Note: the PDK is modified. The flow below ran on IHP SG13G2 with a modified .lib file, in which the cells' delays, pin capacitances and power were randomly rescaled. The results are therefore not those of the original IHP SG13G2. The other PDK files (.lef, .gds, wire RC) are unchanged.

**src/rtl/ber_stats_pkg.sv**
```systemverilog
// Shared types and constants for the BER statistics snapshot reader.
// STATS_CHECKSUM_EN adds the CSUM state used for the trailing checksum word.
package ber_stats_pkg;

  localparam logic [15:0] STATS_MAGIC  = 16'hB5E7;
  localparam int          N_COUNTERS   = 5;
  localparam int          N_DATA_WORDS = 10;

`ifdef STATS_CHECKSUM_EN
  typedef enum logic [1:0] {
    ST_IDLE,
    ST_HDR,
    ST_DATA,
    ST_CSUM
  } stats_state_t;
`else
  typedef enum logic [1:0] {
    ST_IDLE,
    ST_HDR,
    ST_DATA
  } stats_state_t;
`endif

endpackage

```
**src/rtl/ber_stats_timer.sv**
```systemverilog
// Periodic tick generator; a new period_cycles is adopted only when the count wraps.
module ber_stats_timer (
  input  logic        clk,
  input  logic        rst,
  input  logic [31:0] period_cycles,
  output logic        tick
);

  logic [31:0] cur_period;
  logic [31:0] cnt;

  assign tick = (period_cycles != 32'd0) && (cur_period != 32'd0) &&
                (cnt == cur_period - 32'd1);

  // cur_period of zero means "not yet loaded", so the first nonzero period loads immediately
  always_ff @(posedge clk) begin
    if (rst) begin
      cur_period <= '0;
      cnt        <= '0;
    end else if (period_cycles == 32'd0) begin
      cur_period <= '0;
      cnt        <= '0;
    end else if ((cur_period == 32'd0) || tick) begin
      cur_period <= period_cycles;
      cnt        <= '0;
    end else begin
      cnt <= cnt + 32'd1;
    end
  end

endmodule

```
**src/rtl/ber_stats_reader.sv**
```systemverilog
// Captures the five 64-bit BER counters and streams them as a framed word sequence.
// Define STATS_CHECKSUM_EN to append an XOR checksum word to every frame.
module ber_stats_reader
  import ber_stats_pkg::*;
#(
  parameter int WORD_W = 32,
  parameter int SEQ_W  = 16
) (
  input  logic              clk,
  input  logic              rst,
  input  logic [63:0]       total_bits,
  input  logic [63:0]       total_bit_errors_pre,
  input  logic [63:0]       total_bit_errors_post,
  input  logic [63:0]       total_frames,
  input  logic [63:0]       total_frame_errors,
  input  logic              snap_req,
  input  logic [31:0]       period_cycles,
  output logic [WORD_W-1:0] out_data,
  output logic              out_valid,
  input  logic              out_ready,
  output logic              out_last,
  output logic              busy,
  output logic [15:0]       overrun_cnt
);

  localparam logic [3:0] LAST_IDX = 4'(N_DATA_WORDS - 1);
`ifdef STATS_CHECKSUM_EN
  localparam logic CSUM_EN = 1'b1;
`else
  localparam logic CSUM_EN = 1'b0;
`endif

  stats_state_t                 state;
  logic [3:0]                   idx;
  logic [SEQ_W-1:0]             seq;
  logic                         pending;
  logic [N_DATA_WORDS-1:0][31:0] snap_words;

  logic timer_tick;
  logic req;
  logic handshake;
  logic finish;
  logic capture;

  ber_stats_timer u_timer (
    .clk           (clk),
    .rst           (rst),
    .period_cycles (period_cycles),
    .tick          (timer_tick)
  );

  assign req       = snap_req | timer_tick;
  assign handshake = out_valid & out_ready;
`ifdef STATS_CHECKSUM_EN
  assign finish    = handshake && (state == ST_CSUM);
`else
  assign finish    = handshake && (state == ST_DATA) && (idx == LAST_IDX);
`endif
  assign capture   = ((state == ST_IDLE) && req) || (finish && (pending || req));

  // Snapshot register ordered as it is streamed: each counter high word, then low word
  always_ff @(posedge clk) begin
    if (rst) begin
      snap_words <= '0;
    end else if (capture) begin
      snap_words[0] <= total_bits[63:32];
      snap_words[1] <= total_bits[31:0];
      snap_words[2] <= total_bit_errors_pre[63:32];
      snap_words[3] <= total_bit_errors_pre[31:0];
      snap_words[4] <= total_bit_errors_post[63:32];
      snap_words[5] <= total_bit_errors_post[31:0];
      snap_words[6] <= total_frames[63:32];
      snap_words[7] <= total_frames[31:0];
      snap_words[8] <= total_frame_errors[63:32];
      snap_words[9] <= total_frame_errors[31:0];
    end
  end

`ifdef STATS_CHECKSUM_EN
  logic [31:0] csum;

  // Running XOR of the header and data words already handed downstream
  always_ff @(posedge clk) begin
    if (rst) begin
      csum <= '0;
    end else if (capture) begin
      csum <= '0;
    end else if (handshake && ((state == ST_HDR) || (state == ST_DATA))) begin
      csum <= csum ^ out_data;
    end
  end
`endif

  always_ff @(posedge clk) begin
    if (rst) begin
      state       <= ST_IDLE;
      idx         <= '0;
      seq         <= '0;
      pending     <= 1'b0;
      overrun_cnt <= '0;
      out_data    <= '0;
      out_valid   <= 1'b0;
      out_last    <= 1'b0;
      busy        <= 1'b0;
    end else begin
      case (state)
        ST_IDLE: begin
          if (req) begin
            state     <= ST_HDR;
            out_data  <= {STATS_MAGIC, seq};
            out_valid <= 1'b1;
            out_last  <= 1'b0;
            busy      <= 1'b1;
          end
        end
        ST_HDR: begin
          if (handshake) begin
            state    <= ST_DATA;
            idx      <= '0;
            out_data <= snap_words[0];
            out_last <= 1'b0;
          end
        end
        ST_DATA: begin
          if (handshake) begin
            if (idx == LAST_IDX) begin
`ifdef STATS_CHECKSUM_EN
              state    <= ST_CSUM;
              out_data <= csum ^ out_data;
              out_last <= 1'b1;
`endif
            end else begin
              idx      <= idx + 4'd1;
              out_data <= snap_words[idx + 4'd1];
              out_last <= !CSUM_EN && (idx == LAST_IDX - 4'd1);
            end
          end
        end
        default: begin
        end
      endcase

      // End of frame: a waiting or coincident request chains straight into the next header
      if (finish) begin
        seq     <= seq + 1'b1;
        pending <= 1'b0;
        if (pending || req) begin
          state    <= ST_HDR;
          out_data <= {STATS_MAGIC, seq + 1'b1};
          out_last <= 1'b0;
        end else begin
          state     <= ST_IDLE;
          out_valid <= 1'b0;
          out_last  <= 1'b0;
          busy      <= 1'b0;
        end
      end else if (req && (state != ST_IDLE)) begin
        if (!pending) begin
          pending <= 1'b1;
        end else if (overrun_cnt != 16'hFFFF) begin
          overrun_cnt <= overrun_cnt + 16'd1;
        end
      end
    end
  end

endmodule
```
**config.mk**
```make
export PLATFORM = ihp-sg13g2
export DESIGN_NAME = ber_stats_reader
export DESIGN_NICKNAME = d
export VERILOG_FILES = /design/src/rtl/ber_stats_pkg.sv /design/src/rtl/ber_stats_timer.sv /design/src/rtl/ber_stats_reader.sv
export SDC_FILE = /design/constraint.sdc
export NUM_CORES = 1
export LEC_CHECK = 0
export CORE_MARGIN = 20
export CORE_UTILIZATION = 30
export DETAILED_ROUTE_END_ITERATION = 8
export DONT_BUFFER_PORTS = 1
export LIB_FILES = /design/modified/sg13g2_stdcell_typ_1p20V_25C.lib
export PLACE_DENSITY = 0.51
export REMOVE_ABC_BUFFERS = 1
export SYNTH_ARGS = -nofsm -noshare
export SYNTH_HDL_FRONTEND = slang
export SYNTH_SLANG_ARGS = --single-unit
```
**constraint.sdc**
```tcl
create_clock -name clk -period 3.69 [get_ports clk]
set_input_delay 0.5535 -clock clk [delete_from_list [all_inputs] [get_ports clk]]
set_output_delay 0.5535 -clock clk [all_outputs]
set_load 0.02 [all_outputs]
```
**ihp-sg13g2_excerpts/config.mk**
```make
# Some lines of ihp-sg13g2/config.mk
# A value set with ?= is a default, which the design's own settings replace.
export DONT_USE_CELLS += \
sg13g2_lgcp_1 \
sg13g2_sighold \
sg13g2_slgcp_1 \
sg13g2_dfrbp_2
export IO_PLACER_V ?= Metal2
export IO_PLACER_H ?= Metal3
export MIN_ROUTING_LAYER    ?= Metal2
export MAX_ROUTING_LAYER    ?= Metal5
```
**ihp-sg13g2_excerpts/tech.lef**
```lef
# Some lines of ihp-sg13g2/lef/sg13g2_tech.lef
LAYER Metal2
  TYPE ROUTING ;
  DIRECTION VERTICAL ;
  PITCH 0.48 ;
  WIDTH 0.20 ;
END Metal2
LAYER Metal3
  TYPE ROUTING ;
  DIRECTION HORIZONTAL ;
  PITCH 0.42 ;
  WIDTH 0.20 ;
END Metal3
LAYER Metal4
  TYPE ROUTING ;
  DIRECTION VERTICAL ;
  PITCH 0.48 ;
  WIDTH 0.20 ;
END Metal4
LAYER Metal5
  TYPE ROUTING ;
  DIRECTION HORIZONTAL ;
  PITCH 0.42 ;
  WIDTH 0.20 ;
END Metal5
# Some lines of ihp-sg13g2/lef/sg13g2_stdcell.lef
SITE CoreSite
  CLASS CORE ;
  SIZE 0.48 BY 3.78 ;
END CoreSite
```
**ihp-sg13g2_excerpts/setRC.tcl**
```tcl
# Some lines of ihp-sg13g2/setRC.tcl
# kohm/um and pF/um, for estimates until the routed wires are extracted.
set_layer_rc -layer Metal2 -resistance 2.53519E-03 -capacitance 1.69121E-04
set_layer_rc -layer Metal3 -resistance 1.54329E-03 -capacitance 1.82832E-04
set_layer_rc -layer Metal4 -resistance 6.31424E-04 -capacitance 1.66454E-04
set_layer_rc -layer Metal5 -resistance 6.84051E-04 -capacitance 8.57431E-05
set_wire_rc -signal -resistance 2.07259E-03 -capacitance 1.73072E-04
set_wire_rc -clock -resistance 2.48603E-03 -capacitance 1.44812E-04
```
**ihp-sg13g2_excerpts/modified/cells.lib**
```liberty
/* Modified .lib (not the original IHP SG13G2 values) */
/* Excerpt of the modified library that the flow read. Cells: for some kinds of gate, the type with
   the most total area after synthesis of the first run. Some cells of the worst setup path after
   layout of the first run are included. Delay tables are given for some arcs of that path, cut to
   the rows and columns near its slews and loads. Of an arc's conditions, only those that set its
   delay on the path are kept. The other tables are samples, cut to their first index points. Other
   cells, attributes and tables are omitted. */
/* /design/modified/sg13g2_stdcell_typ_1p20V_25C.lib (modified) */
library (sg13g2_stdcell_typ_1p20V_25C) {
  delay_model : table_lookup;
  capacitive_load_unit (1,pf);
  leakage_power_unit : "1pW";
  time_unit : "1ns";
  voltage_unit : "1V";
  nom_voltage : 1.2;
  power_lut_template (POWER_7x7ds1) {
    variable_1 : input_transition_time;
    variable_2 : total_output_net_capacitance;
  }
  lu_table_template (TIMING_DELAY_7x7ds1) {
    variable_1 : input_net_transition;
    variable_2 : total_output_net_capacitance;
  }
  power_lut_template (passive_POWER_7x1ds1) {
    variable_1 : input_transition_time;
  }
  cell (sg13g2_a21oi_1) {
    area : 9.072;
    pin (Y) {
      direction : "output";
      function : "!((A1*A2)+B1)";
      timing () {
        related_pin : "A2";
        timing_sense : negative_unate;
        timing_type : combinational;
        cell_rise (TIMING_DELAY_7x7ds1) {
          index_1 ("0.0186, 0.0966");
          index_2 ("0.001, 0.0234, 0.039");
          values ( \
            "0.0642862, 0.218148, 0.323854", \
            "0.0972557, 0.256975, 0.362846" \
          );
        }
      }
    }
    pin (A1) {
      direction : "input";
      capacitance : 0.00328517;
      rise_capacitance : 0.00325465;
      fall_capacitance : 0.00331569;
    }
    pin (A2) {
      direction : "input";
      capacitance : 0.00332394;
      rise_capacitance : 0.00337444;
      fall_capacitance : 0.00327344;
    }
    pin (B1) {
      direction : "input";
      capacitance : 0.00313734;
      rise_capacitance : 0.00321419;
      fall_capacitance : 0.00306049;
    }
  }
  cell (sg13g2_a21oi_2) {
    area : 14.5152;
    cell_leakage_power : 121.341;
    pin (Y) {
      direction : "output";
      function : "!((A1*A2)+B1)";
      internal_power () {
        related_pin : "B1";
        rise_power (POWER_7x7ds1) {
          index_1 ("0.0186, 0.0966, 0.174");
          index_2 ("0.001, 0.0468");
          values ( \
            "0.0082849, 0.0101909", \
            "0.00825928, 0.00936647", \
            "0.00913394, 0.00890978" \
          );
        }
      }
    }
    pin (A1) {
      direction : "input";
      capacitance : 0.00633621;
      rise_capacitance : 0.00627634;
      fall_capacitance : 0.00639608;
    }
    pin (A2) {
      direction : "input";
      capacitance : 0.00662751;
      rise_capacitance : 0.00672678;
      fall_capacitance : 0.00652823;
    }
    pin (B1) {
      direction : "input";
      capacitance : 0.00614772;
      rise_capacitance : 0.006302;
      fall_capacitance : 0.00599343;
    }
  }
  cell (sg13g2_and3_1) {
    area : 12.7008;
    pin (X) {
      direction : "output";
      function : "(A*B*C)";
      timing () {
        related_pin : "C";
        timing_sense : positive_unate;
        timing_type : combinational;
        cell_rise (TIMING_DELAY_7x7ds1) {
          index_1 ("0.0186, 0.0966");
          index_2 ("0.001, 0.0234");
          values ( \
            "0.0844321, 0.146226", \
            "0.10824, 0.170569" \
          );
        }
      }
    }
    pin (A) {
      direction : "input";
      capacitance : 0.00301751;
      rise_capacitance : 0.00300903;
      fall_capacitance : 0.00302597;
    }
    pin (B) {
      direction : "input";
      capacitance : 0.00299215;
      rise_capacitance : 0.00304227;
      fall_capacitance : 0.00294203;
    }
    pin (C) {
      direction : "input";
      capacitance : 0.00300175;
      rise_capacitance : 0.00306617;
      fall_capacitance : 0.00293734;
    }
  }
  cell (sg13g2_and4_1) {
    area : 14.5152;
    cell_leakage_power : 65.3209;
    pin (X) {
      direction : "output";
      function : "(A*B*C*D)";
    }
    pin (A) {
      direction : "input";
      capacitance : 0.00282003;
      rise_capacitance : 0.00280412;
      fall_capacitance : 0.00283594;
    }
    pin (B) {
      direction : "input";
      capacitance : 0.00296999;
      rise_capacitance : 0.00301101;
      fall_capacitance : 0.00292896;
    }
    pin (C) {
      direction : "input";
      capacitance : 0.00296452;
      rise_capacitance : 0.00301661;
      fall_capacitance : 0.00291242;
    }
    pin (D) {
      direction : "input";
      capacitance : 0.00297399;
      rise_capacitance : 0.00303732;
      fall_capacitance : 0.00291064;
    }
  }
  cell (sg13g2_buf_1) {
    area : 7.2576;
    cell_leakage_power : 45.23;
    pin (X) {
      direction : "output";
      function : "A";
    }
    pin (A) {
      direction : "input";
      capacitance : 0.00215022;
      rise_capacitance : 0.00217809;
      fall_capacitance : 0.00212235;
    }
  }
  cell (sg13g2_buf_2) {
    area : 9.072;
    pin (X) {
      direction : "output";
      function : "A";
      timing () {
        related_pin : "A";
        timing_sense : positive_unate;
        timing_type : combinational;
        cell_fall (TIMING_DELAY_7x7ds1) {
          index_1 ("0.0966, 0.174, 0.3294");
          index_2 ("0.001, 0.0468");
          values ( \
            "0.113875, 0.187374", \
            "0.141783, 0.217511", \
            "0.181156, 0.262451" \
          );
        }
      }
    }
    pin (A) {
      direction : "input";
      capacitance : 0.0024883;
      rise_capacitance : 0.00252985;
      fall_capacitance : 0.00244674;
    }
  }
  cell (sg13g2_dfrbpq_1) {
    area : 48.9888;
    cell_leakage_power : 224.627;
    pin (Q) {
      direction : "output";
      function : "IQ";
      timing () {
        related_pin : "CLK";
        timing_sense : non_unate;
        timing_type : rising_edge;
        cell_fall (TIMING_DELAY_7x7ds1) {
          index_1 ("0.0186, 0.0966");
          index_2 ("0.001, 0.0234, 0.039");
          values ( \
            "0.148114, 0.200753, 0.233982", \
            "0.184218, 0.236979, 0.270339" \
          );
        }
      }
    }
    pin (CLK) {
      direction : "input";
      capacitance : 0.00351749;
      rise_capacitance : 0.00377107;
      fall_capacitance : 0.00322165;
      internal_power () {
        rise_power (passive_POWER_7x1ds1) {
          index_1 ("0.0186, 0.0966");
          values ( \
            "0.0204366, 0.0197219" \
          );
        }
      }
    }
    pin (D) {
      direction : "input";
      capacitance : 0.00180292;
      rise_capacitance : 0.0017901;
      fall_capacitance : 0.00181574;
    }
    pin (RESET_B) {
      direction : "input";
      capacitance : 0.00646006;
      rise_capacitance : 0.00647267;
      fall_capacitance : 0.00644954;
    }
    ff (IQ,IQN) {
      clear : "RESET_B'";
      clocked_on : "CLK";
      next_state : "D";
    }
  }
  cell (sg13g2_inv_1) {
    area : 5.4432;
    cell_leakage_power : 54.1828;
    pin (Y) {
      direction : "output";
      function : "!(A)";
      timing () {
        related_pin : "A";
        timing_sense : negative_unate;
        timing_type : combinational;
        cell_rise (TIMING_DELAY_7x7ds1) {
          index_1 ("0.0186, 0.0966");
          index_2 ("0.001, 0.0234, 0.039");
          values ( \
            "0.0170687, 0.0704644, 0.106354", \
            "0.0330617, 0.105725, 0.143044" \
          );
        }
      }
    }
    pin (A) {
      direction : "input";
      capacitance : 0.00295347;
      rise_capacitance : 0.00300678;
      fall_capacitance : 0.00290018;
    }
  }
  cell (sg13g2_mux4_1) {
    area : 38.1024;
    cell_leakage_power : 260.386;
    pin (X) {
      direction : "output";
      function : "(A0*(!S0*!S1))+(A1*(S0*!S1))+(A2*(!S0*S1))+(A3*(S0*S1))";
      timing () {
        related_pin : "A0";
        timing_sense : positive_unate;
        timing_type : combinational;
        cell_rise (TIMING_DELAY_7x7ds1) {
          index_1 ("0.0186, 0.0966, 0.174");
          index_2 ("0.001, 0.0234, 0.039");
          values ( \
            "0.152617, 0.241064, 0.290978", \
            "0.189195, 0.277792, 0.327724", \
            "0.219783, 0.309432, 0.359388" \
          );
        }
      }
    }
    pin (A0) {
      direction : "input";
      capacitance : 0.00297717;
      rise_capacitance : 0.00302369;
      fall_capacitance : 0.00293064;
    }
    pin (A1) {
      direction : "input";
      capacitance : 0.00295292;
      rise_capacitance : 0.00299659;
      fall_capacitance : 0.00290927;
    }
    pin (A2) {
      direction : "input";
      capacitance : 0.00297572;
      rise_capacitance : 0.0030204;
      fall_capacitance : 0.00293105;
    }
    pin (A3) {
      direction : "input";
      capacitance : 0.00304181;
      rise_capacitance : 0.00308523;
      fall_capacitance : 0.00299838;
    }
    pin (S0) {
      direction : "input";
      capacitance : 0.00882619;
      rise_capacitance : 0.0105188;
      fall_capacitance : 0.00713358;
    }
    pin (S1) {
      direction : "input";
      capacitance : 0.00536931;
      rise_capacitance : 0.00542843;
      fall_capacitance : 0.0053102;
    }
  }
  cell (sg13g2_nand2_1) {
    area : 7.2576;
    cell_leakage_power : 45.4975;
    pin (Y) {
      direction : "output";
      function : "!(A*B)";
      timing () {
        related_pin : "B";
        timing_sense : negative_unate;
        timing_type : combinational;
        cell_fall (TIMING_DELAY_7x7ds1) {
          index_1 ("0.0186, 0.0966");
          index_2 ("0.001, 0.0234, 0.039");
          values ( \
            "0.0560974, 0.20508, 0.306974", \
            "0.095511, 0.264096, 0.367245" \
          );
        }
      }
      internal_power () {
        related_pin : "B";
        rise_power (POWER_7x7ds1) {
          index_1 ("0.0186, 0.0966");
          index_2 ("0.001, 0.0234, 0.039");
          values ( \
            "0.00324167, 0.00348686, 0.00344584", \
            "0.00298816, 0.00326064, 0.00326927" \
          );
        }
      }
    }
    pin (A) {
      direction : "input";
      capacitance : 0.00366513;
      rise_capacitance : 0.0037181;
      fall_capacitance : 0.00361216;
    }
    pin (B) {
      direction : "input";
      capacitance : 0.00378221;
      rise_capacitance : 0.00393196;
      fall_capacitance : 0.00363245;
    }
  }
  cell (sg13g2_nor2_1) {
    area : 7.2576;
    cell_leakage_power : 53.9003;
    pin (Y) {
      direction : "output";
      function : "!(A+B)";
    }
    pin (A) {
      direction : "input";
      capacitance : 0.00340556;
      rise_capacitance : 0.00337364;
      fall_capacitance : 0.00343748;
    }
    pin (B) {
      direction : "input";
      capacitance : 0.00326935;
      rise_capacitance : 0.0033519;
      fall_capacitance : 0.00318678;
    }
  }
  cell (sg13g2_nor3_2) {
    area : 16.3296;
    pin (Y) {
      direction : "output";
      function : "!(A+B+C)";
      timing () {
        related_pin : "A";
        timing_sense : negative_unate;
        timing_type : combinational;
        cell_rise (TIMING_DELAY_7x7ds1) {
          index_1 ("0.0186, 0.0966");
          index_2 ("0.001, 0.0468, 0.078");
          values ( \
            "0.0928611, 0.365102, 0.547733", \
            "0.126204, 0.401488, 0.58478" \
          );
        }
      }
    }
    pin (A) {
      direction : "input";
      capacitance : 0.00645085;
      rise_capacitance : 0.00637718;
      fall_capacitance : 0.00652453;
    }
    pin (B) {
      direction : "input";
      capacitance : 0.00644202;
      rise_capacitance : 0.00644017;
      fall_capacitance : 0.00644385;
    }
    pin (C) {
      direction : "input";
      capacitance : 0.00624047;
      rise_capacitance : 0.00643233;
      fall_capacitance : 0.0060486;
    }
  }
  cell (sg13g2_o21ai_1) {
    area : 9.072;
    cell_leakage_power : 91.1808;
    pin (Y) {
      direction : "output";
      function : "!((A1+A2)*B1)";
      timing () {
        related_pin : "B1";
        timing_sense : negative_unate;
        timing_type : combinational;
        when : "(!A1 * A2)";
        cell_rise (TIMING_DELAY_7x7ds1) {
          index_1 ("0.0186, 0.0966");
          index_2 ("0.001, 0.0234, 0.039");
          values ( \
            "0.0403654, 0.159949, 0.240473", \
            "0.0769877, 0.226774, 0.309049" \
          );
        }
      }
    }
    pin (A1) {
      direction : "input";
      capacitance : 0.00441673;
      rise_capacitance : 0.00453808;
      fall_capacitance : 0.00429539;
    }
    pin (A2) {
      direction : "input";
      capacitance : 0.00437619;
      rise_capacitance : 0.00462108;
      fall_capacitance : 0.00413129;
    }
    pin (B1) {
      direction : "input";
      capacitance : 0.00420462;
      rise_capacitance : 0.0043225;
      fall_capacitance : 0.00408673;
    }
  }
  cell (sg13g2_or2_1) {
    area : 9.072;
    cell_leakage_power : 60.8944;
    pin (X) {
      direction : "output";
      function : "(A+B)";
      timing () {
        related_pin : "A";
        timing_sense : positive_unate;
        timing_type : combinational;
        cell_rise (TIMING_DELAY_7x7ds1) {
          index_1 ("0.0186, 0.0966");
          index_2 ("0.001, 0.0234, 0.039");
          values ( \
            "0.082859, 0.179841, 0.243688", \
            "0.13749, 0.235241, 0.299166" \
          );
        }
      }
    }
    pin (A) {
      direction : "input";
      capacitance : 0.00234531;
      rise_capacitance : 0.00233634;
      fall_capacitance : 0.00235428;
    }
    pin (B) {
      direction : "input";
      capacitance : 0.00218226;
      rise_capacitance : 0.00223151;
      fall_capacitance : 0.00213301;
    }
  }
  cell (sg13g2_tiehi) {
    area : 7.2576;
    cell_leakage_power : 42.9689;
    pin (L_HI) {
      direction : "output";
      function : "1";
    }
  }
  cell (sg13g2_xnor2_1) {
    area : 14.5152;
    cell_leakage_power : 91.5405;
    pin (Y) {
      direction : "output";
      function : "!(A^B)";
      timing () {
        related_pin : "A";
        timing_sense : non_unate;
        timing_type : combinational;
        cell_rise (TIMING_DELAY_7x7ds1) {
          index_1 ("0.0186, 0.0966, 0.174");
          index_2 ("0.001, 0.0234");
          values ( \
            "0.0794183, 0.272166", \
            "0.119629, 0.319131", \
            "0.144609, 0.359696" \
          );
        }
      }
    }
    pin (A) {
      direction : "input";
      capacitance : 0.00567801;
      rise_capacitance : 0.00571153;
      fall_capacitance : 0.00564449;
    }
    pin (B) {
      direction : "input";
      capacitance : 0.00513919;
      rise_capacitance : 0.00516071;
      fall_capacitance : 0.00511768;
    }
  }
}
```
The following results are with the modified .lib, not the original.
### Use of the excerpt's cells after synthesis of the first run

Instances and area
* dfrbpq_1: count 458, area 22436.9 um^2
* nand2_1: count 519, area 3766.7 um^2
* a21oi_2: count 213, area 3091.7 um^2
* mux4_1: count 63, area 2400.5 um^2
* a21oi_1: count 201, area 1823.5 um^2
* buf_1: count 188, area 1364.4 um^2
* o21ai_1: count 108, area 979.8 um^2
* nor2_1: count 125, area 907.2 um^2
* xnor2_1: count 52, area 754.8 um^2
* buf_2: count 35, area 317.5 um^2
* and4_1: count 19, area 275.8 um^2
* or2_1: count 20, area 181.4 um^2
* inv_1: count 30, area 163.3 um^2
* nor3_2: count 4, area 65.3 um^2
* and3_1: count 5, area 63.5 um^2
* tiehi: count 1, area 7.3 um^2
* types not in the excerpt (20): count 654, area 8881.9 um^2
* total: count 2695, area 47481.4 um^2

### Worst setup path after layout of the first run, arc by arc

Extracted parasitics: loads include the wires, and delays are computed at the effective capacitance, not at the whole load.

* path kind: flip-flop to flip-flop
* clock arrival at the launching flip-flop: 0.3955 ns

Arcs
* dfrbpq_1: timing arc CLK->Q, edges rise->fall, input wire delay 0.0000 ns, slew at the input 0.0310 ns, fanout 4, load capacitance 0.0238 pF, cell delay 0.2070 ns
* nor3_2: timing arc B->Y, edges fall->rise, input wire delay 0.0004 ns, slew at the input 0.0756 ns, fanout 5, load capacitance 0.0220 pF, cell delay 0.2368 ns
* nand4_1: timing arc C->Y, edges rise->fall, input wire delay 0.0003 ns, slew at the input 0.2292 ns, fanout 1, load capacitance 0.0042 pF, cell delay 0.2563 ns
* buf_2: timing arc A->X, edges fall->fall, input wire delay 0.0000 ns, slew at the input 0.1630 ns, fanout 3, load capacitance 0.0130 pF, cell delay 0.1575 ns
* buf_1: timing arc A->X, edges fall->fall, input wire delay 0.0002 ns, slew at the input 0.0430 ns, fanout 5, load capacitance 0.0309 pF, cell delay 0.1581 ns
* nor4_2: timing arc A->Y, edges fall->rise, input wire delay 0.0007 ns, slew at the input 0.1188 ns, fanout 1, load capacitance 0.0070 pF, cell delay 0.2363 ns
* nor4_2: timing arc A->Y, edges rise->fall, input wire delay 0.0000 ns, slew at the input 0.1878 ns, fanout 1, load capacitance 0.0137 pF, cell delay 0.1459 ns
* nor3_2: timing arc A->Y, edges fall->rise, input wire delay 0.0003 ns, slew at the input 0.0955 ns, fanout 3, load capacitance 0.0264 pF, cell delay 0.2778 ns
* buf_1: timing arc A->X, edges rise->rise, input wire delay 0.0007 ns, slew at the input 0.2633 ns, fanout 2, load capacitance 0.0107 pF, cell delay 0.1757 ns
* and3_1: timing arc C->X, edges rise->rise, input wire delay 0.0002 ns, slew at the input 0.0680 ns, fanout 2, load capacitance 0.0110 pF, cell delay 0.1273 ns
* a21oi_2: timing arc A2->Y, edges rise->fall, input wire delay 0.0001 ns, slew at the input 0.0583 ns, fanout 2, load capacitance 0.0094 pF, cell delay 0.0862 ns
* o21ai_1: timing arc B1->Y, edges fall->rise, input wire delay 0.0001 ns, slew at the input 0.0586 ns, fanout 1, load capacitance 0.0115 pF, cell delay 0.1222 ns
* buf_8: timing arc A->X, edges rise->rise, input wire delay 0.0001 ns, slew at the input 0.2302 ns, fanout 8, load capacitance 0.1550 pF, cell delay 0.2244 ns
* buf_1: timing arc A->X, edges rise->rise, input wire delay 0.0044 ns, slew at the input 0.1104 ns, fanout 1, load capacitance 0.0096 pF, cell delay 0.1310 ns
* buf_8: timing arc A->X, edges rise->rise, input wire delay 0.0001 ns, slew at the input 0.0582 ns, fanout 5, load capacitance 0.0342 pF, cell delay 0.1030 ns
* buf_2: timing arc A->X, edges rise->rise, input wire delay 0.0003 ns, slew at the input 0.0364 ns, fanout 8, load capacitance 0.0436 pF, cell delay 0.1520 ns
* buf_2: timing arc A->X, edges rise->rise, input wire delay 0.0002 ns, slew at the input 0.1139 ns, fanout 4, load capacitance 0.0268 pF, cell delay 0.1628 ns
* nand2_1: timing arc B->Y, edges rise->fall, input wire delay 0.0003 ns, slew at the input 0.0773 ns, fanout 1, load capacitance 0.0046 pF, cell delay 0.1124 ns
* a21oi_1: timing arc A2->Y, edges fall->rise, input wire delay 0.0000 ns, slew at the input 0.0691 ns, fanout 1, load capacitance 0.0031 pF, cell delay 0.1005 ns

* data arrival time: 3.5772 ns
* required time: 3.9319 ns
* setup slack: 0.3546 ns

The following results are with the modified .lib, not the original.
==> results of run 1 <==
-- worst max-delay path, delay by kind of cell, from the launching register on --
family                 cells  cell delay (ps)
AO/OA/AOI/OAI              3              310
AND/OR/NAND/NOR            7             1410
flip-flops                 1              210
buffers and inverters      8             1260
-- what timing repair did --
action                                  in CTS  in global routing
setup buffers                                6                 13
pin swaps                                    5                 18
endpoints found under the setup margin     354                305
gates resized for setup                      1                 51
-- worst max path at each step --
stage / cells after the start / slack (ps) / startpoint / endpoint
after floorplan: 10 / -23440 / u_timer.cur_period[0] / snap_words[100]
after global placement: 13 / -130 / u_timer.cur_period[0] / snap_words[155]
after detailed placement: 15 / -510 / u_timer.cur_period[0] / snap_words[260]
after CTS: 18 / 30 / u_timer.cur_period[1] / snap_words[316]
after global routing: 20 / 2 / u_timer.cur_period[1] / snap_words[297]
final: 18 / 350 / u_timer.cur_period[6] / snap_words[134]
-- report_power, final --
part | internal (µW) | total [µW] | switching, µW
clock | 4710 | 6490 | 1780
sequential | 13300 | 13600 | 236
combinational | 2050 | 3600 | 1550
-- per-layer routing --
| metal | wire length [µm] | track usage, % | vias up |
|---|---|---|---|
| Metal1 | - | - | 10090 |
| Metal2 | 59570 | 17.77 | 8606 |
| Metal3 | 53590 | 13.00 | 192 |
| Metal4 | 1293 | 0 | 4 |
| Metal5 | 33 | 0 | - |
-- state kept, by name, indices dropped and copies added, names as in the netlist --
signal,cells
out_valid,1
snap_words,320
out_data,32
state,2
pending,1
u_timer.cnt,32
overrun_cnt,16
seq,16
out_last,1
u_timer.cur_period,32
busy,1
idx,4
-- synthesized netlist by cell type (all sizes together) --
library cell and n:
a21o 5, a21oi 414, a221oi 36, a22oi 37, and2 15, and3 5, and4 19, buf 303
dfrbpq 458, inv 30, mux2 53, mux4 63, nand2 730, nand2b 15, nand3 29, nand3b 9
nand4 17, nor2 125, nor2b 46, nor3 29, nor4 31, o21ai 108, or2 20, or3 2
or4 4, tiehi 1, xnor2 52, xor2 39
-- layout make-up --
type | count | area (µm²)
Timing Repair Buffer | 274 | 2979
Fill cell | 9938 | 102400
Clock buffer | 83 | 3743
Multi-Input combinational cell | 1903 | 21170
Inverter | 30 | 163.3
Tie cell | 458 | 3324
Sequential cell | 458 | 22440
-- through the flow --
stage / cell area (µm²) / power [µW] / instances / util, % / hold slack (ps)
after CTS: 53400 / 23570 / 3192 / 34.18 / 184.0
after global placement: 49590 / 17070 / 3101 / 31.74 / 321.1
after detailed placement: 49610 / 17070 / 3103 / 31.75 / 324.1
final: 53820 / 23670 / 3206 / 34.45 / 290.2
after global routing: 53820 / 24310 / 3206 / 34.45 / 185.6
after floorplan: 46980 / 17020 / 2849 / - / 298.9
-- logic make-up (layout without fill, tap and decap cells) --
group,count (synthesis),count (layout),share of synthesized area (%)
buffers and inverters,333,387,8.388
muxes,116,116,7.081
DFF,458,458,47.25
xor gates and xnor gates,91,91,2.782
AOI/OAI and AO/OA,600,600,14.49
other,1,458,0.01529
and+or+nand+nor,1096,1096,19.99
==> metrics, run 1 <==
area leader, netlist=dfrbpq_1; status=finished with violations; RSZ-0062 raised after global routing=false; via count=18,890; Reg clk slew, reported paths=30 ps; # port buffers=0; initial antenna violation count=0; setup tns final=0 ps; Core Area=156,200 µm²; Max-Cap Viols=0; Die Wd=437.8 µm; Leak Pwr=4.781 µW; Hold Crit Class=in2reg; Layout Skew=14.69 ps; Clock Sinks=458; first-pass GRT wire length=162,200 µm; Clock Tree Buf Depth=3; Pwr Density=439.8 nW/µm²; Avg WL per Cell=35.71 µm; Ys Warns=1; R2R setup slack=350 ps; commonest non-fill, non-tap cell in the layout=nand2_1; critical path's slowest cell=nor3_2; Setup Crit Path Kind=reg2reg; Slew HR=54.03%; Initial Utilization=30.39%; Synth top area share=47.25%; failing checks=fanout limit; PnR worst setup slack=354.6 ps; clock latency on the worst-skew pair=400 ps; final wirelength=114,500 µm; max-slew violations=0; DRC viols=0; Final min period=3335 ps; max-fanout violation count=3; share of post-route cells with drive strength above 1=20.21%; Post-Syn Area per Cell=17.62 µm²; Reg2Reg Depth=18; Clk Tree Root Cell=buf_16; Critical R2R Launch=u_timer.cur_period[6]; element type at the critical path start=flip-flop; hold worst-path end=snap_words[3]; Synth-to-Final Area Change=13.35%; Post-Place Setup Slack=-509.8 ps; diode count=0; Final nets=3,556; GPL Wtd Cong=0.5457; Reg-to-Reg End=snap_words[134]; synthesized area=47,480 µm²; Yosys reg bits=458; Die Height=437.8 µm; Ports=407; HPWL after DPL=88,990 µm; crit path DAT=3580 ps; Synth area leaders=dfrbpq_1 47%, nand2_1 7.9%, a21oi_2 6.5%, mux4_1 5.1%, nand2_2 4.8%; Post-DRT Antenna Nets=0; WHS Path Cells=2; std cell rows=104; Final Cycle Share=90.39%; H-tree depth=4; Worst-Margin Slew=1153 ps; Tot GR Track Use=7.589%; Tap Cells=0; largest net degree at the start of global routing=391; CP Max Fanout=8; Cells after Synth=2,695; Unique masters post-synth=36; total CTS buffers=75; CTS tree=done; die area=191,700 µm²; WP data required=3930 ps; Max Clk Rate=0.2998 GHz; Peak VDD IR=12.23 mV; DR iter-0 viols=863; final hold vios=0; Worst path max stage delay=280 ps; GRT overflow=0; sequential share of the synthesized area=47.25%; most frequent cells in the layout=504 x nand2_1, 458 x tiehi, 456 x dfrbpq_1, 226 x nand2_2, 214 x a21oi_2; crit end category=flip-flop; DRT Pass-1 Iters=4; routed vias/inst=5.892; hold wc startpoint=total_bits[35]; vias in the first global route=20,040; worst-path cell chain=nor3_2 -> nand4_1 -> buf_2 -> buf_1 -> nor4_2 -> nor4_2 -> nor3_2 -> buf_1 -> and3_1 -> a21oi_2 -> o21ai_1 -> buf_8 -> buf_1 -> buf_8 -> buf_2 -> buf_2 -> nand2_1 -> a21oi_1; CTS Hold Bufs=0; final setup violation count=0
Note: power is estimated with default switching activity, not from simulation.
==> run 2, diff against run 1 <==
GPL_TIMING_DRIVEN = 0   (was unset)
The following results are with the modified .lib, not the original.
==> run 2 against run 1 <==
The run still ends with fanout limit unresolved. Sequential share of layout area decreased by 2.4 points. Flip-flop and latch count unchanged. Cell count increased by 1.7%. Worst hold slack got worse by 76 ps. First-iteration DRC count increased by 8.6%. Clock-buffer cell count unchanged. Combinational power increased by 12%. Worst setup slack got worse by 300 ps. Global-route usage increased by 0.51 points. Register-to-register slack got worse by 300 ps. Die area unchanged.
==> metrics, run 2 (synthesis results as in run 1) <==
status=finished with violations; failing checks=fanout limit; crit end category=flip-flop; CP Max Fanout=8; diode count=0; Tot GR Track Use=8.101%; Final nets=3,612; routed vias/inst=5.900; most frequent cells in the layout=458 x tiehi, 452 x dfrbpq_1, 406 x nand2_1, 324 x nand2_2, 230 x a21oi_2; R2R setup slack=60 ps; initial antenna violation count=0; Worst path max stage delay=260 ps; Reg2Reg Depth=24; Initial Utilization=30.39%; share of post-route cells with drive strength above 1=25.51%; Hold Crit Class=in2reg; die area=191,700 µm²; clock latency on the worst-skew pair=400 ps; max-fanout violation count=3; Fillers=9,838; Layout Skew=13.97 ps; DR iter-0 viols=937; Top delay family on crit path=buffers and inverters; Core Area=156,200 µm²; vias in the first global route=20,400; Clk Tree Root Cell=buf_16; std cell rows=104; WHS Path Cells=1; CP dominant cell by count=buf_16; CTS Hold Bufs=0; CTS tree=done; max reg flops=320; Tap Cells=0; setup tns final=0 ps; Worst-Margin Slew=1066 ps; Reg clk slew, reported paths=30 ps; Max-Cap Viols=0; Die Height=437.8 µm; Max Clk Rate=0.2752 GHz; element type at the critical path start=flip-flop; Peak VDD IR=10.22 mV; via count=19,250; commonest non-fill, non-tap cell in the layout=tiehi; Pwr Density=423.4 nW/µm²; H-tree depth=4; DRC viols=0; Metal3 WL post-DR=57,370 µm; total CTS buffers=75; Ports=407; max-slew violations=0; Post-DRT Antenna Nets=0; first-pass GRT wire length=171,000 µm; Final min period=3633 ps; GRT overflow=0; Die Wd=437.8 µm; WP data required=3940 ps; GPL Wtd Cong=0.5386; final wirelength=122,300 µm; Leak Pwr=4.645 µW; wl on Metal2=63,180 µm; final setup violation count=0; HPWL after DPL=93,460 µm; worst-path cell chain=nor4_2 -> buf_2 -> buf_1 -> and4_2 -> buf_8 -> nand4_1 -> a221oi_1 -> nand4_1 -> buf_2 -> nor4_2 -> buf_2 -> a21oi_2 -> buf_8 -> o21ai_1 -> buf_4 -> buf_16 -> buf_16 -> buf_16 -> buf_16 -> buf_16 -> buf_16 -> buf_1 -> nand2_2 -> a21oi_2; Pwr Total=24,160 µW; worst path buffer plus inverter count=14; critical path's slowest cell=a221oi_1; Clock Sinks=458; largest net degree at the start of global routing=391; critical path depth in cells=24; Final Cycle Share=98.46%; Slew HR=57.51%; # port buffers=0; final core occ=36.52%; Top reg by flops=snap_words; Clock Tree Buf Depth=3; Metal4 wire length=1714 µm; Setup Crit Path Kind=reg2reg; final hold vios=0; RSZ-0062 raised after global routing=true; Synth-to-Final Area Change=20.16%; crit path DAT=3880 ps; DRT Pass-1 Iters=4; Avg WL per Cell=37.48 µm
run 2: cell types whose count changed in the layout (fill, tap and decap cells not counted), sizes merged:
cell,change
buf,+56
run 2: power breakdown:
group	switching, µW	internal (µW)
clock	1820	4710
sequential	235	13300
combinational	1630	2420
run 2: layout make-up:
cell class                      instances  area [µm²]  area share [%]
Sequential cell                       458       22450           39.34
Inverter                               30       163.3          0.2862
Timing Repair Buffer                  330        5746           10.07
Tie cell                              458        3324           5.826
Multi-Input combinational cell       1903       21630           37.91
Clock buffer                           83        3743           6.560
run 2: per-stage QoR:
stage | cells | hold WS, ps | worst slack, ps | instance area [µm²]
after global placement | 2849 | 321.7 | -38060 | 46980
after global routing | 3262 | 117.8 | -282.1 | 57060
final | 3262 | 214.6 | 56.82 | 57060
after floorplan | 2849 | 298.9 | -23440 | 46980
after CTS | 3203 | 169.2 | -42.57 | 54030
after detailed placement | 3083 | 323.6 | -2919 | 48680
run 2: repair_timing:
item / CTS / global route
endpoints found under the setup margin: 445 / 391
pin swaps: 35 / 213
setup buffers: 39 / 67
gates cloned: 0 / 0
gates resized for setup: 293 / 295
hold endpoints to repair: 0 / 0
run 2: worst paths after layout:
check	startpoint	end
max	u_timer.cur_period[1]	snap_words[179]
min	rst	snap_words[237]
max reg2reg	u_timer.cur_period[1]	snap_words[179]
min reg2reg	snap_words[201]	snap_words[201]
run 2: metal layers:
layer	vias to the layer above	part of all wire [%]	GRT usage, %
Metal1	10230	-	-
Metal2	8783	52	18.77
Metal5	-	0.0090	0
Metal3	228	47	13.98
Metal4	2	1.4	0.06545
==> run 3, diff against run 2 <==
CELL_PAD_IN_SITES_DETAIL_PLACEMENT = 2   (was unset)
CELL_PAD_IN_SITES_GLOBAL_PLACEMENT = 2   (was unset)
PLACE_DENSITY = 0.68   (was 0.51)
The following results are with the modified .lib, not the original.
==> run 3 against run 2 <==
The run still ends with fanout limit unresolved. Final area down 2.5%. Register-to-register slack about the same. Combinational power up 1%. Largest power group unchanged. Critical endpoint is now snap_words[302]. Clock-buffer cell count unchanged. Non-clock buffer count down 26.
==> metrics, run 3 (synthesis results as in run 1) <==
Leak Pwr=4.678 µW; CP Max Fanout=7; Tot GR Track Use=8.737%; die area=191,700 µm²; share of post-route cells with drive strength above 1=23.86%; diode count=0; Pwr Density=434.8 nW/µm²; final setup violation count=0; commonest non-fill, non-tap cell in the layout=tiehi; Hold Crit Class=in2reg; final hold vios=0; RSZ-0062 raised after global routing=true; H-tree depth=4; Layout Skew=43.34 ps; Worst path max stage delay=270 ps; Critical R2R Launch=u_timer.cur_period[3]; Tap Cells=0; DRT Pass-1 Iters=4; WP data required=3950 ps; Core Area=156,200 µm²; DR iter-0 viols=852; Setup crit start=u_timer.cur_period[3]; status=finished with violations; # port buffers=0; Final nets=3,586; initial antenna violation count=1; GPL Wtd Cong=0.5531; total CTS buffers=75; most frequent cells in the layout=458 x tiehi, 453 x dfrbpq_1, 452 x nand2_1, 278 x nand2_2, 221 x a21oi_2; Ports=407; max-fanout violation count=1; max-slew violations=0; hold wc startpoint=rst; Slew HR=73.05%; Worst-Margin Slew=675.8 ps; HPWL after DPL=102,600 µm; clock latency on the worst-skew pair=420 ps; routed vias/inst=6.015; Initial Utilization=30.39%; Top delay family on crit path=buffers and inverters; Metal3 WL post-DR=57,400 µm; worst-path cell chain=nor4_2 -> buf_2 -> buf_1 -> buf_1 -> and4_1 -> mux2_1 -> nor3_1 -> nand4_1 -> buf_2 -> nor4_2 -> buf_2 -> buf_8 -> a21oi_2 -> o21ai_1 -> buf_2 -> buf_8 -> buf_16 -> buf_16 -> buf_16 -> buf_16 -> buf_16 -> buf_1 -> nand2_2 -> a21oi_2; first-pass GRT wire length=186,800 µm; Avg WL per Cell=40.78 µm; Clock Tree Buf Depth=3; final wirelength=132,000 µm; worst path buffer plus inverter count=14; std cell rows=104; Post-DRT Antenna Nets=0; Die Wd=437.8 µm; vias in the first global route=21,600; largest net degree at the start of global routing=391; Synth-to-Final Area Change=17.21%; R2R setup slack=50 ps; Reg clk slew, reported paths=30 ps; critical path's slowest cell=nor4_2; via count=19,460; wl on Metal2=73,820 µm; Metal4 wire length=737 µm; Max-Cap Viols=0; element type at the critical path start=flip-flop; Pwr Total=24,200 µW; CTS tree=done; GRT overflow=0; crit path DAT=3900 ps; CP dominant cell by count=buf_16; Clk Tree Root Cell=buf_16; Peak VDD IR=18.32 mV; Design Area, Final=55,660 µm²; hold slack=243.5 ps; Max Clk Rate=0.2747 GHz; DRC viols=0; failing checks=fanout limit; Die Height=437.8 µm; crit end category=flip-flop; Area after DPL=48,660 µm²; max reg flops=320; Final Cycle Share=98.65%; Final min period=3640 ps; Setup Crit Path Kind=reg2reg; Clock Sinks=458; Top reg by flops=snap_words
-- run 3: cell types whose count changed in the layout (fill, tap and decap cells not counted), sizes merged --
cell  delta
buf     -26
-- run 3: per-stage QoR --
stage	instances	setup TNS (ps)	setup WS, ps	utilization [%]
detailed placement	3081	-793850	-3012	31.15
global route	3236	-4968	-119.9	35.62
finish	3236	0	49.74	35.62
global placement	2849	-	-36750	30.07
floorplan	2849	-7713720	-23440	-
CTS	3188	0	0.3215	34.44
-- run 3: path summary, 6_finish.rpt --
check	cells after the start	endpoint
worst max-delay path	24	snap_words[302]
worst min-delay path	1	snap_words[248]
worst max register to register	24	snap_words[302]
worst min register to register	2	snap_words[152]
-- run 3: power by group --
group	internal, µW	switching [µW]
Combinational	2390	1700
Sequential	13300	247
Clock	4710	1800
-- run 3: timing repair --
action                                 4_1_cts  5_1_grt
setup buffers                               29       53
gates cloned                                 0        0
endpoints found under the hold margin        0        0
setup endpoints to repair                  437      378
pin swaps                                   28       78
hold buffers                                 0        0
resized for setup                          280      187
-- run 3: area by class of cell --
cell class	count	area [µm²]
Fill cell	10310	100600
Multi-Input combinational cell	1903	21450
Inverter	30	163.3
Sequential cell	458	22450
Clock buffer	83	3743
Timing Repair Buffer	304	4527
Tie cell	458	3324
-- run 3: layer usage --
layer / track usage, % / part of all wire, %
Metal5: 0 / 0
Metal3: 13.79 / 44
Metal4: 0.004363 / 0.56
Metal2: 21.93 / 56
